File: config.mk
export PLATFORM = ihp-sg13g2
export DESIGN_NAME = serial_add_sub
export DESIGN_NICKNAME = d
export VERILOG_FILES = /design/src/rtl/serial_add_sub_pkg.sv /design/src/rtl/serial_add_sub_digit_adder.sv /design/src/rtl/serial_add_sub.sv
export SDC_FILE = /design/constraint.sdc
export NUM_CORES = 1
export LEC_CHECK = 0
export ABC_CLOCK_PERIOD_IN_PS = 2900
export BUFFER_PORTS_ARGS = -buffer_cell sg13g2_buf_2
export CAP_MARGIN = 0
export CORE_UTILIZATION = 55
export DETAILED_ROUTE_END_ITERATION = 10
export PLACE_DENSITY = 0.79
export SYNTH_ARGS = -nofsm -noshare
export SYNTH_HDL_FRONTEND = slang
export SYNTH_HIERARCHICAL = 1
export SYNTH_SLANG_ARGS = --single-unit
File: constraint.sdc
create_clock -name clk -period 2.9 [get_ports clk]
set_input_delay 0.87 -clock clk [delete_from_list [all_inputs] [get_ports clk]]
set_output_delay 0.87 -clock clk [all_outputs]
set_load 0.01 [all_outputs]
File: src/rtl/serial_add_sub_pkg.sv
// Shared definitions for the digit-serial adder/subtractor: FSM state
// encodings and the digit-counter width helper.
package serial_add_sub_pkg;

    typedef enum logic [1:0] {
        S_IDLE = 2'd0,
        S_RUN  = 2'd1,
        S_DONE = 2'd2
    } state_e;

    // Bits needed to count 0..n-1, never less than one bit.
    function automatic int cnt_width(input int n);
        if (n <= 2) begin
            return 1;
        end else begin
            return $clog2(n);
        end
    endfunction

endpackage

File: src/rtl/serial_add_sub_digit_adder.sv
// DIGIT-bit ripple-carry adder built from full adders, each made of two
// half adders and an OR. Also exposes the carry into the top bit so the
// caller can derive signed overflow on the most significant digit.
module half_add (
    input  logic a,
    input  logic b,
    output logic s,
    output logic c
);
    assign s = a ^ b;
    assign c = a & b;
endmodule

module digit_adder #(
    parameter int DIGIT = 4
) (
    input  logic [DIGIT-1:0] x,
    input  logic [DIGIT-1:0] y,
    input  logic             ci,
    output logic [DIGIT-1:0] s,
    output logic             co,
    output logic             c_msb
);
    logic [DIGIT:0]   carry_s;
    logic [DIGIT-1:0] prop_s;
    logic [DIGIT-1:0] gen_s;
    logic [DIGIT-1:0] pc_s;

    assign carry_s[0] = ci;

    for (genvar i = 0; i < DIGIT; i++) begin : g_fa
        half_add u_ha_xy (
            .a (x[i]),
            .b (y[i]),
            .s (prop_s[i]),
            .c (gen_s[i])
        );
        half_add u_ha_pc (
            .a (prop_s[i]),
            .b (carry_s[i]),
            .s (s[i]),
            .c (pc_s[i])
        );
        assign carry_s[i+1] = gen_s[i] | pc_s[i];
    end

    assign co    = carry_s[DIGIT];
    assign c_msb = carry_s[DIGIT-1];
endmodule

File: src/rtl/serial_add_sub.sv
// Multi-cycle WIDTH-bit adder/subtractor processing DIGIT bits per clock,
// LSB digit first, with valid/ready handshakes on operands and result.
// Subtraction is A + ~B + 1: B is inverted at capture and the carry is
// seeded with 1.
module serial_add_sub
    import serial_add_sub_pkg::*;
#(
    parameter int WIDTH = 16,
    parameter int DIGIT = 4
) (
    input  logic             clk,
    input  logic             rst_n,
    input  logic             in_valid,
    output logic             in_ready,
    input  logic [WIDTH-1:0] a,
    input  logic [WIDTH-1:0] b,
    input  logic             sub,
    output logic             out_valid,
    input  logic             out_ready,
    output logic [WIDTH-1:0] sum,
    output logic             cout,
    output logic             overflow
);
    if (WIDTH < 2 || DIGIT < 1 || DIGIT > WIDTH || (WIDTH % DIGIT) != 0) begin : g_param_err
        $error("serial_add_sub: illegal WIDTH/DIGIT combination");
    end

    localparam int N  = WIDTH / DIGIT;
    localparam int CW = cnt_width(N);

    state_e            state_r;
    state_e            state_next_s;
    logic              in_ready_r;
    logic              out_valid_r;
    logic [CW-1:0]     cnt_r;
    logic [WIDTH-1:0]  a_r;
    logic [WIDTH-1:0]  b_r;
    logic [WIDTH-1:0]  res_r;
    logic [WIDTH-1:0]  sum_r;
    logic              carry_r;
    logic              cout_r;
    logic              ovf_r;

    logic              accept_s;
    logic              last_s;
    logic [DIGIT-1:0]  d_sum_s;
    logic              d_co_s;
    logic              d_cmsb_s;
    logic [WIDTH-1:0]  res_next_s;

    assign accept_s = in_valid & in_ready_r;
    assign last_s   = (cnt_r == CW'(N - 1));

    digit_adder #(.DIGIT(DIGIT)) u_digit_adder (
        .x     (a_r[DIGIT-1:0]),
        .y     (b_r[DIGIT-1:0]),
        .ci    (carry_r),
        .s     (d_sum_s),
        .co    (d_co_s),
        .c_msb (d_cmsb_s)
    );

    // New digit enters the result from the top; earlier digits move down.
    assign res_next_s = (res_r >> DIGIT) | (WIDTH'(d_sum_s) << (WIDTH - DIGIT));

    // Next-state decode for the IDLE/RUN/DONE sequence.
    always_comb begin
        state_next_s = state_r;
        case (state_r)
            S_IDLE: begin
                if (accept_s) begin
                    state_next_s = S_RUN;
                end else begin
                    state_next_s = S_IDLE;
                end
            end
            S_RUN: begin
                if (last_s) begin
                    state_next_s = S_DONE;
                end else begin
                    state_next_s = S_RUN;
                end
            end
            S_DONE: begin
                if (out_ready) begin
                    state_next_s = S_IDLE;
                end else begin
                    state_next_s = S_DONE;
                end
            end
            default: begin
                state_next_s = S_IDLE;
            end
        endcase
    end

    // State register plus registered handshake flags decoded from next state.
    always_ff @(posedge clk or negedge rst_n) begin
        if (!rst_n) begin
            state_r     <= S_IDLE;
            in_ready_r  <= 1'b1;
            out_valid_r <= 1'b0;
        end else begin
            state_r     <= state_next_s;
            in_ready_r  <= (state_next_s == S_IDLE);
            out_valid_r <= (state_next_s == S_DONE);
        end
    end

    // Operand capture, digit-serial shifting and result/flag latching.
    always_ff @(posedge clk or negedge rst_n) begin
        if (!rst_n) begin
            cnt_r   <= '0;
            a_r     <= '0;
            b_r     <= '0;
            res_r   <= '0;
            sum_r   <= '0;
            carry_r <= 1'b0;
            cout_r  <= 1'b0;
            ovf_r   <= 1'b0;
        end else begin
            case (state_r)
                S_IDLE: begin
                    if (accept_s) begin
                        a_r     <= a;
                        b_r     <= sub ? ~b : b;
                        carry_r <= sub;
                        cnt_r   <= '0;
                        res_r   <= '0;
                    end
                end
                S_RUN: begin
                    a_r     <= a_r >> DIGIT;
                    b_r     <= b_r >> DIGIT;
                    carry_r <= d_co_s;
                    res_r   <= res_next_s;
                    cnt_r   <= cnt_r + CW'(1);
                    if (last_s) begin
                        sum_r  <= res_next_s;
                        cout_r <= d_co_s;
                        ovf_r  <= d_co_s ^ d_cmsb_s;
                    end
                end
                default: begin
                end
            endcase
        end
    end

    assign in_ready  = in_ready_r;
    assign out_valid = out_valid_r;
    assign sum       = sum_r;
    assign cout      = cout_r;
    assign overflow  = ovf_r;
endmodule
After elaboration in Yosys (flattened, before gate mapping)

Index checks and enable logic that the tools add are counted.

Add/subtract/negate cells: 1
Eq/ne operators: 5
Multiplexer cells: 15
Bitwise gates (word level): 24
Reductions and logical operators: 5

Operators by type and width:

| kind                | number |
|---|---|
| $pmux 16 s2         | 3 |
| $mux 16             | 4 |
| $not 16->16         | 1 |
| $or 12x16->16       | 1 |
| $and 1x1->1         | 9 |
| $xor 1x1->1         | 9 |
| $eq 2x2->1 const B  | 3 |
| $mux 2              | 3 |
| $pmux 2 s3          | 1 |
| $logic_not 2->1     | 2 |
| $or 1x1->1          | 4 |
| $pmux 2 s2          | 1 |
| $reduce_and 2->1    | 2 |
| $add 2x1->2 const B | 1 |
| $eq 2x1->1 const B  | 1 |
| $mux 1              | 2 |
| $ne 2x2->1 const B  | 1 |
| $pmux 1 s2          | 1 |
| $reduce_bool 2->1   | 1 |

Bits in registers: 73
Bits of input ports: 37
Logic and storage cells: 61

Depth between registers and ports, before layout

Gate-level depths: netlist of the first run.

Depth in word-level cells: 10
Depth in mapped cells: 11

Cells and area by module

Netlist of the first run, hierarchy kept.

Modules (own cells, without submodules):

| module         | instances | cells each | area each (sq um) |
|---|---|---|---|
| serial_add_sub | 1         | 290        | 5,523.9 |
| half_add       | 8         | 2          | 23.6 |
| digit_adder    | 1         | 4          | 36.3 |

Worst setup path after synthesis of the first run

Ideal clock, no wire load.

Kind: input port to flip-flop
From: input sub
To: register b_r[12]
Setup time: 0.138 ns
Data arrival time: 1.371 ns
Setup slack: 1.391 ns
Stages on the path: 4
Path through: buf_2 > buf_2 > xnor2_1 > a221oi_1

Cells in the longest elaborated chain, start to end: 3

Ends and longest elaborated chain:

| item                 | RTL line              | source |
|---|---|---|
| start, declared      | serial_add_sub.sv:17  | `input logic sub,` |
| $mux 16              | serial_add_sub.sv:126 | `b_r <= sub ? ~b : b;` |
| $mux 16              | serial_add_sub.sv:124 | `if (accept_s) begin` |
| $pmux 16 s2          | serial_add_sub.sv:122 | `case (state_r)` |
| end signal, assigned | serial_add_sub.sv:126 |  |
| end signal, assigned | serial_add_sub.sv:134 | `b_r <= b_r >> DIGIT;` |
| end, declared        | serial_add_sub.sv:37  | `logic [WIDTH-1:0] b_r;` |

No other way between the ends. The select of a mux whose other input is x is not followed.
A chain may end at the register's enable or synchronous reset.

Worst setup path in the final report of the first run

From: register out_valid_r, in the netlist out_valid
To: output out_valid

RTL lines:

| item                   | RTL line              | source |
|---|---|---|
| start, declared        | serial_add_sub.sv:34  | `logic out_valid_r;` |
| start signal, assigned | serial_add_sub.sv:106 | `out_valid_r <= (state_next_s == S_DONE);` |
| end, declared          | serial_add_sub.sv:18  | `output logic out_valid,` |

No word-level cell between the ends.

==> impl_metrics.toml, run 1 <==
[worst_setup_path]
worstSetupPathType = "reg2out"
worstPathRequired_ns = 2.03
setup.worst_path.start_class = "register"
critPathCaptureType = "primary output"
cpPeakStageDelay_ns = 0.26
path_buf_inv = 1
slowest_stage = "dfrbpq_1"
crit_fanout = 6
critPathArrivalTime_ns = 0.71
path_cells = "buf_2"
cp_top_family = "flip-flops"

[power_and_ir_drop]
leakage_nw = 250
power.total_mw = 3.70
irDropWorstVdd_v = 0.00622
power_density_nw_per_um2 = 550
power_frac_clock_pct = 18.5
internal_power_mw = 2.75
swShare_pct = 25.7
power_frac_seq_pct = 54.1
power_switching_mw = 0.951
p_comb_share_pct = 27.3

[detailed_routing]
via_per_inst = 5.62
vias = 2300
ant_nets = 0
drcViolationCount = 0
wl_per_cell_um = 22.5
drtPass1Iterations = 4
drtIter0Drc = 165
totalWireLength_um = 9190

[flow_run]
maxCapViolCount = 0

[logic_synthesis]
synth_ff_type = "dfrbpq_1"
ys_warn_count = 12
synth_seq_cells = 68
synth_cells = 310
seq_area_frac_synth_pct = 57.9
ys_top_cells_by_count = "68 x dfrbpq_1, 46 x nand2_1, 27 x inv_1, 25 x a22oi_1, 20 x xor2_1"
yosysTopAreaCell = "dfrbpq_1"
avgSynthCellArea_um2 = 18.5
netlist.area_leader.share_pct = 57.9
syn_nets = 347
netlist_top_cells_area = "dfrbpq_1 58%, nand2_1 5.8%, mux2_1 5.4%"
synth_cell_type_count = 24
yosysMostFrequentCell = "dfrbpq_1"
syn_area_um2 = 5750

[global_route]
grt_pass1_vias = 2504
grt_pass1_wl_um = 15400
grtUsageTotal_pct = 7.24
overflow = 0
grt_max_degree = 17
antenna_found_initial = 0

[layout]
utilization_pct = 67.3
n_antenna_cell = 0
stdcell_count = 409
drive_above_1_share_pct = 18.6
fin_nets = 436
final_area_um2 = 6730
syn2layout_area_growth_pct = 17.1

[cts]
clockRootBuffer = "buf_4"
cts_setup_buffers = 0
cts_max_path_buffers = 2
clk_pin_slew_ns = 0.03
cts_resized = 0
cts_hold_buffers = 0
htreeDepth = 4
cts_num_sinks = 68
cts_tree = "built"
numCtsBuffers = 17
clk_latency_ns = 0.33

[timing]
maxSlewHeadroom_pct = 87.6
slew_viol_final = 0
setup_viol = 0
skew_ns = 0.00591
whs_ns = 0.285
fin_ws_ns = 1.32
tns_ns = 0
drv_fanout = 1
rsz0062_at_grt = "false"
min_period_ns = 1.58
min_period_over_period_pct = 54.6
tightest_slew_ns = 0.312
max_freq_ghz = 0.632
finalHoldViolCount = 0

[die]
dieHeight_um = 137
io_pins = 57
die_area_um2 = 18800
nWellTaps = 0
core_area_um2 = 10000
die_x_um = 137
num_rows = 26
start_util_pct = 57.5

[outcome]
outcome = "complete, but fails checks"
violations = "max-fanout violations"

[hold_path]
hold_class = "reg2reg"

[placed_design]
dp_slack_ns = 1.06
gp_congestion = 0.522
placed_area_um2 = 6270
portBuffers = 56
dp_hpwl_um = 7040
dp_cells = 380
power groups by stage:
stage               sequential (mW)  clock, mW  combinational, mW
floorplan                      2.00          0              0.762
CTS                            2.01      0.703               1.02
global placement               2.01          0              0.976
finish                         2.00      0.686               1.01
detailed placement             2.02          0               1.01
global route                   2.04      0.748               1.15
per-layer routing:
layer / vias up / wire (um) / global-route usage [%]
Metal5: - / 0 / 0
Metal4: 0 / 153 / 0.0735
Metal3: 31 / 4100 / 11.7
Metal2: 994 / 4940 / 18.0
Metal1: 1275 / - / -
cell usage in the layout (no fill, tap or decap), drive strengths merged, types with 4 or more instances in the layout:
cell type / instances
xnor2: 5
nand2b: 4
nand3: 12
nor2: 7
buf: 108
inv: 39
nand2: 46
a22oi: 25
mux2: 17
a21oi: 19
dfrbpq: 68
xor2: 20
o21ai: 15
a221oi: 4
and2: 10
or2: 5
registers in the layout (all words and copies together) (netlist names):
signal,flops
overflow,1
carry_r,1
a_r,16
cout,1
b_r,16
state_r,1
cnt_r,2
in_ready,1
out_valid,1
sum,16
res_r,12
cell type report:
cell class / instances / area, um2
sequential: 68 / 3330
fill: 467 / 3270
multi-input combinational: 194 / 2030
timing repair buffer: 91 / 762
clock buffer: 17 / 392
inverter: 27 / 147
clock inverter: 12 / 65.3
kinds of logic (layout without fill, tap and decap cells):
group | after synthesis | count (layout) | synth area share [%]
AO/OA/AOI/OAI | 64 | 64 | 11.3
buffers and inverters | 48 | 147 | 6.69
XOR/XNOR | 25 | 25 | 6.31
multiplexers | 17 | 17 | 5.37
flip-flops | 68 | 68 | 57.9
AND/OR/NAND/NOR | 88 | 88 | 12.4
worst paths after layout:
kind / start / end / slack [ns] / cells after the start
min in group asynchronous: rst_n / state_r[0] / 0.78 / 1
setup / recovery: out_valid / out_valid / 1.32 / 1
max in group asynchronous: rst_n / out_valid / 1.58 / 3
hold reg to reg: b_r[6] / b_r[6] / 0.28 / 2
setup reg to reg: b_r[0] / overflow / 1.43 / 11
hold / removal: b_r[6] / b_r[6] / 0.28 / 2
Power figures use the tool's default switching activity.
==> run 2, diff against run 1 <==
--- a/config.mk
+++ b/config.mk
@@ -5,7 +5,7 @@
 export SDC_FILE = /design/constraint.sdc
 export NUM_CORES = 1
 export LEC_CHECK = 0
-export ABC_CLOCK_PERIOD_IN_PS = 2900
+export ABC_CLOCK_PERIOD_IN_PS = 1600
 export BUFFER_PORTS_ARGS = -buffer_cell sg13g2_buf_2
 export CAP_MARGIN = 0
 export CORE_UTILIZATION = 55
==> constraint.sdc (replaced) <==
create_clock -name clk -period 1.6 [get_ports clk]
set_input_delay 0.48 -clock clk [delete_from_list [all_inputs] [get_ports clk]]
set_output_delay 0.48 -clock clk [all_outputs]
set_load 0.01 [all_outputs]
==> run 2 against run 1 <==
Against the previous run: the run still ends with max-fanout violations unresolved; die area unchanged; first-iteration DRC count decreased by 16%; critical path depth increased by 10; final area increased by 1.4%; clock skew decreased by 0.00052 ns; total power increased by 83%; critical endpoint is now overflow; largest cell class unchanged.
==> impl_metrics.toml, run 2 (same netlist as run 1, synthesis figures left out) <==
[die]
start_util_pct = 57.5
dieHeight_um = 137
die_x_um = 137
core_area_um2 = 10000
io_pins = 57
num_rows = 26
nWellTaps = 0
die_area_um2 = 18800

[global_route]
use_metal3_pct = 11.4
busiest_layer = "Metal2"
grtUsageTotal_pct = 7.35
grtUsagemetal4_pct = 0
overflow = 0
grt_pass1_vias = 2538
grt_max_degree = 17
grt_pass1_wl_um = 15800
antenna_found_initial = 0
grtUsagemetal2_pct = 19.0

[detailed_routing]
drtPass1Iterations = 4
drtIter0Drc = 139
drcViolationCount = 0
vias = 2346
via_per_inst = 5.68
totalWireLength_um = 9520
wl_per_cell_um = 23.0
ant_nets = 0

[timing]
setup_viol = 0
slew_viol_final = 0
rsz0062_at_grt = "false"
skew_ns = 0.00539
max_freq_ghz = 0.681
drv_fanout = 1
finalHoldViolCount = 0
maxSlewHeadroom_pct = 84.7
whs_ns = 0.287
min_period_over_period_pct = 91.8
tns_ns = 0
tightest_slew_ns = 0.383
min_period_ns = 1.47

[layout]
drive_above_1_share_pct = 20.3
stdcell_count = 413
multi_input_area_um2 = 2030
regArea_um2 = 3330
n_antenna_cell = 0
layout_common_cells = "68 x dfrbpq_1, 60 x buf_2, 46 x nand2_1"
syn2layout_area_growth_pct = 18.7
layout_commonest_cell = "dfrbpq_1"
fin_nets = 440
n_fill_cell = 472

[cts]
cts_setup_buffers = 0
clk_latency_ns = 0.33
htreeDepth = 4
cts_hold_buffers = 0
numCtsBuffers = 17
cts_num_sinks = 68
clockRootBuffer = "buf_4"
cts_tree = "built"
cts_max_path_buffers = 2
clk_pin_slew_ns = 0.03
cts_resized = 0

[hold_path]
hold_class = "reg2reg"

[outcome]
violations = "max-fanout violations"
outcome = "complete, but fails checks"

[power_and_ir_drop]
leakage_nw = 244
power_density_nw_per_um2 = 993
irDropWorstVdd_v = 0.00964

[placed_design]
portBuffers = 56
dp_hpwl_um = 7350
gp_congestion = 0.528
dp_cells = 384

[worst_setup_path]
setup.worst_path.start_class = "register"
critPathArrivalTime_ns = 1.67
worstPathRequired_ns = 1.81
critPathCaptureType = "register"
crit_fanout = 3
worstSetupPathType = "reg2reg"

[flow_run]
maxCapViolCount = 0
==> run 2: changes by cell type in the layout (fill, tap and decap cells not counted), sizes merged <==
cell / previous run / this run
buf: 108 / 112
==> run 2: where the power goes <==
part	internal [mW]	total [mW]	switching, mW
clock	0.775	1.25	0.478
sequential	3.36	3.64	0.278
combinational	0.866	1.88	1.01
==> run 2: critical path: stages, from the launching register on <==
cell and delay [ns]:
dfrbpq_1 0.20, xor2_1 0.13, and2_1 0.09, or2_1 0.12, and2_1 0.08, or2_1 0.12
and2_1 0.09, or2_1 0.14, and2_1 0.09, or2_1 0.13, xnor2_1 0.10, a21oi_1 0.07
==> run 2: worst paths after layout <==
kind | from | end | slack [ns] | cells past startpoint
min in group asynchronous | rst_n | b_r[13] | 0.36 | 1
max | a_r[0] | overflow | 0.13 | 11
min reg2reg | b_r[7] | b_r[7] | 0.29 | 2
max reg2reg | a_r[0] | overflow | 0.13 | 11
min | b_r[7] | b_r[7] | 0.29 | 2
max in group asynchronous | rst_n | res_r[4] | 0.83 | 3
==> run 2: through the flow <==
stage	total power [mW]	setup slack, ns	util (%)	cell area (um2)
after global routing	7.17	0.0347	68.2	6820
after global placement	5.44	0.226	63.7	6370
after detailed placement	5.55	0.150	63.7	6370
after floorplan	5.01	0.268	-	5750
after CTS	6.81	0.149	68.2	6820
final	6.77	0.132	68.2	6820
==> run 2: layout make-up <==
type / count / share of cell area [%]
sequential: 68 / 48.8
multi-input combinational: 194 / 29.8
timing repair buffer: 95 / 12.5
clock buffer: 17 / 5.74
inverter: 27 / 2.15
clock inverter: 12 / 0.957
==> run 2: routing by layer <==
layer,vias up,wire (um)
Metal4,0,78
Metal1,1285,-
Metal3,22,4100
Metal2,1039,5340
Metal5,-,0
==> run 3, diff against run 2 <==
--- a/config.mk
+++ b/config.mk
@@ -8,9 +8,9 @@
 export ABC_CLOCK_PERIOD_IN_PS = 1600
 export BUFFER_PORTS_ARGS = -buffer_cell sg13g2_buf_2
 export CAP_MARGIN = 0
-export CORE_UTILIZATION = 55
+export CORE_UTILIZATION = 50
 export DETAILED_ROUTE_END_ITERATION = 10
-export PLACE_DENSITY = 0.79
+export PLACE_DENSITY = 0.73
 export SYNTH_ARGS = -nofsm -noshare
 export SYNTH_HDL_FRONTEND = slang
 export SYNTH_HIERARCHICAL = 1
==> run 3 against run 2 <==
Against the previous run: the flow still finishes with violations (max-fanout violations); sequential power about the same; hold slack got worse by 0.0011 ns; clock power about the same; maximum frequency increased by 4.3%; total power decreased by 0.46%; non-clock buffer count increased by 4; critical path depth unchanged; via count increased by 2.3%; setup slack improved by 0.060 ns; cell count increased by 0.97%; largest cell class unchanged; highest routed layer unchanged.
==> impl_metrics.toml, run 3 (same netlist as run 1, synthesis figures left out) <==
[detailed_routing]
drtPass1Iterations = 4
vias = 2401
drcViolationCount = 0
ant_nets = 0
wl_per_cell_um = 22.6
totalWireLength_um = 9440
via_per_inst = 5.76
drtIter0Drc = 164

[global_route]
overflow = 0
grtUsageTotal_pct = 6.91
grt_pass1_vias = 2540
antenna_found_initial = 0
grt_max_degree = 17
grt_pass1_wl_um = 15500

[hold_path]
hold_class = "reg2reg"
whs_endpoint = "b_r[6]"
whs_path_depth = 2
hold_start = "b_r[6]"

[die]
nWellTaps = 0
dieHeight_um = 142
start_util_pct = 52.9
die_area_um2 = 20200
num_rows = 27
io_pins = 57
core_area_um2 = 10900
die_x_um = 142

[layout]
layout_common_cells = "68 x dfrbpq_1, 61 x buf_2, 46 x nand2_1"
stdcell_count = 417
n_antenna_cell = 0
fin_nets = 444
drive_above_1_share_pct = 19.4
layout_commonest_cell = "dfrbpq_1"
final_area_um2 = 6800
n_fill_cell = 558
syn2layout_area_growth_pct = 18.2

[worst_setup_path]
crit_fanout = 3
setup.worst_path.start_class = "register"
r2r_cells = 11
worstSetupPathType = "reg2reg"
rrSetupSlack_ns = 0.19
worstPathRequired_ns = 1.81
critPathCaptureType = "register"
crit-reg2reg-launch = "a_r[0]"
r2r_end = "overflow"
critPathArrivalTime_ns = 1.62

[cts]
cts_tree = "built"
clockRootBuffer = "buf_4"
htreeDepth = 4
cts_hold_buffers = 0
clk_latency_ns = 0.33
clk_pin_slew_ns = 0.03
cts_max_path_buffers = 2
cts_num_sinks = 68
cts_resized = 0
numCtsBuffers = 17
cts_setup_buffers = 0

[flow_run]
maxCapViolCount = 0

[placed_design]
gp_congestion = 0.509
dp_hpwl_um = 7300
portBuffers = 56
dp_slack_ns = 0.211
dp_cells = 388
placed_area_um2 = 6340

[timing]
min_period_over_period_pct = 88.0
slew_viol_final = 0
tns_ns = 0
fin_ws_ns = 0.192
drv_fanout = 1
whs_ns = 0.286
max_freq_ghz = 0.710
finalHoldViolCount = 0
maxSlewHeadroom_pct = 87.1
skew_ns = 0.00257
min_period_ns = 1.41
rsz0062_at_grt = "false"
tightest_slew_ns = 0.324
setup_viol = 0

[power_and_ir_drop]
leakage_nw = 296
irDropWorstVdd_v = 0.0103
power_density_nw_per_um2 = 992

[outcome]
violations = "max-fanout violations"
outcome = "complete, but fails checks"
[run 3: how the worst max path moves through the flow]
stage,endpoint,cells past startpoint,slack (ns),start
finish,overflow,11,0.19,a_r[0]
global route,overflow,11,0.09,b_r[0]
CTS,overflow,11,0.20,a_r[0]
detailed placement,overflow,11,0.21,a_r[0]
global placement,overflow,11,0.22,a_r[0]
floorplan,overflow,11,0.27,a_r[0]
[run 3: critical path: stages (launching register included)]
cell and delay, ns:
dfrbpq_1 0.19, xor2_1 0.12, and2_1 0.09, or2_1 0.11
and2_1 0.08, or2_1 0.11, and2_1 0.08, or2_1 0.13
and2_1 0.09, or2_1 0.12, xnor2_1 0.10, a21oi_1 0.07
[run 3: metal layers]
metal / routed length [um] / vias up / GRT usage (%)
Metal1: - / 1298 / -
Metal2: 4890 / 1062 / 17.0
Metal3: 4340 / 41 / 11.3
Metal4: 209 / 0 / 0
Metal5: 0 / - / 0
[run 3: area by class of cell]
cell class,instances,area [um2],share of cell area (%)
clock buffers,17,392,5.76
clock inverters,12,65.3,0.961
inverters,27,147,2.16
multi-input cells,194,2030,29.9
flip-flops and latches,68,3330,49.0
repair buffers,99,829,12.2
[run 3: per-stage QoR]
step           util [%]  power, mW
5_1_grt            62.5       7.17
4_1_cts            62.5       6.79
3_5_place_dp       58.3       5.53
6_report           62.5       6.74
2_1_floorplan         -       5.01
3_3_place_gp       58.3       5.45
[run 3: power by group]
group | switching, mW | total (mW) | internal, mW
Combinational | 1.01 | 1.87 | 0.859
Clock | 0.470 | 1.24 | 0.775
Sequential | 0.263 | 3.63 | 3.36
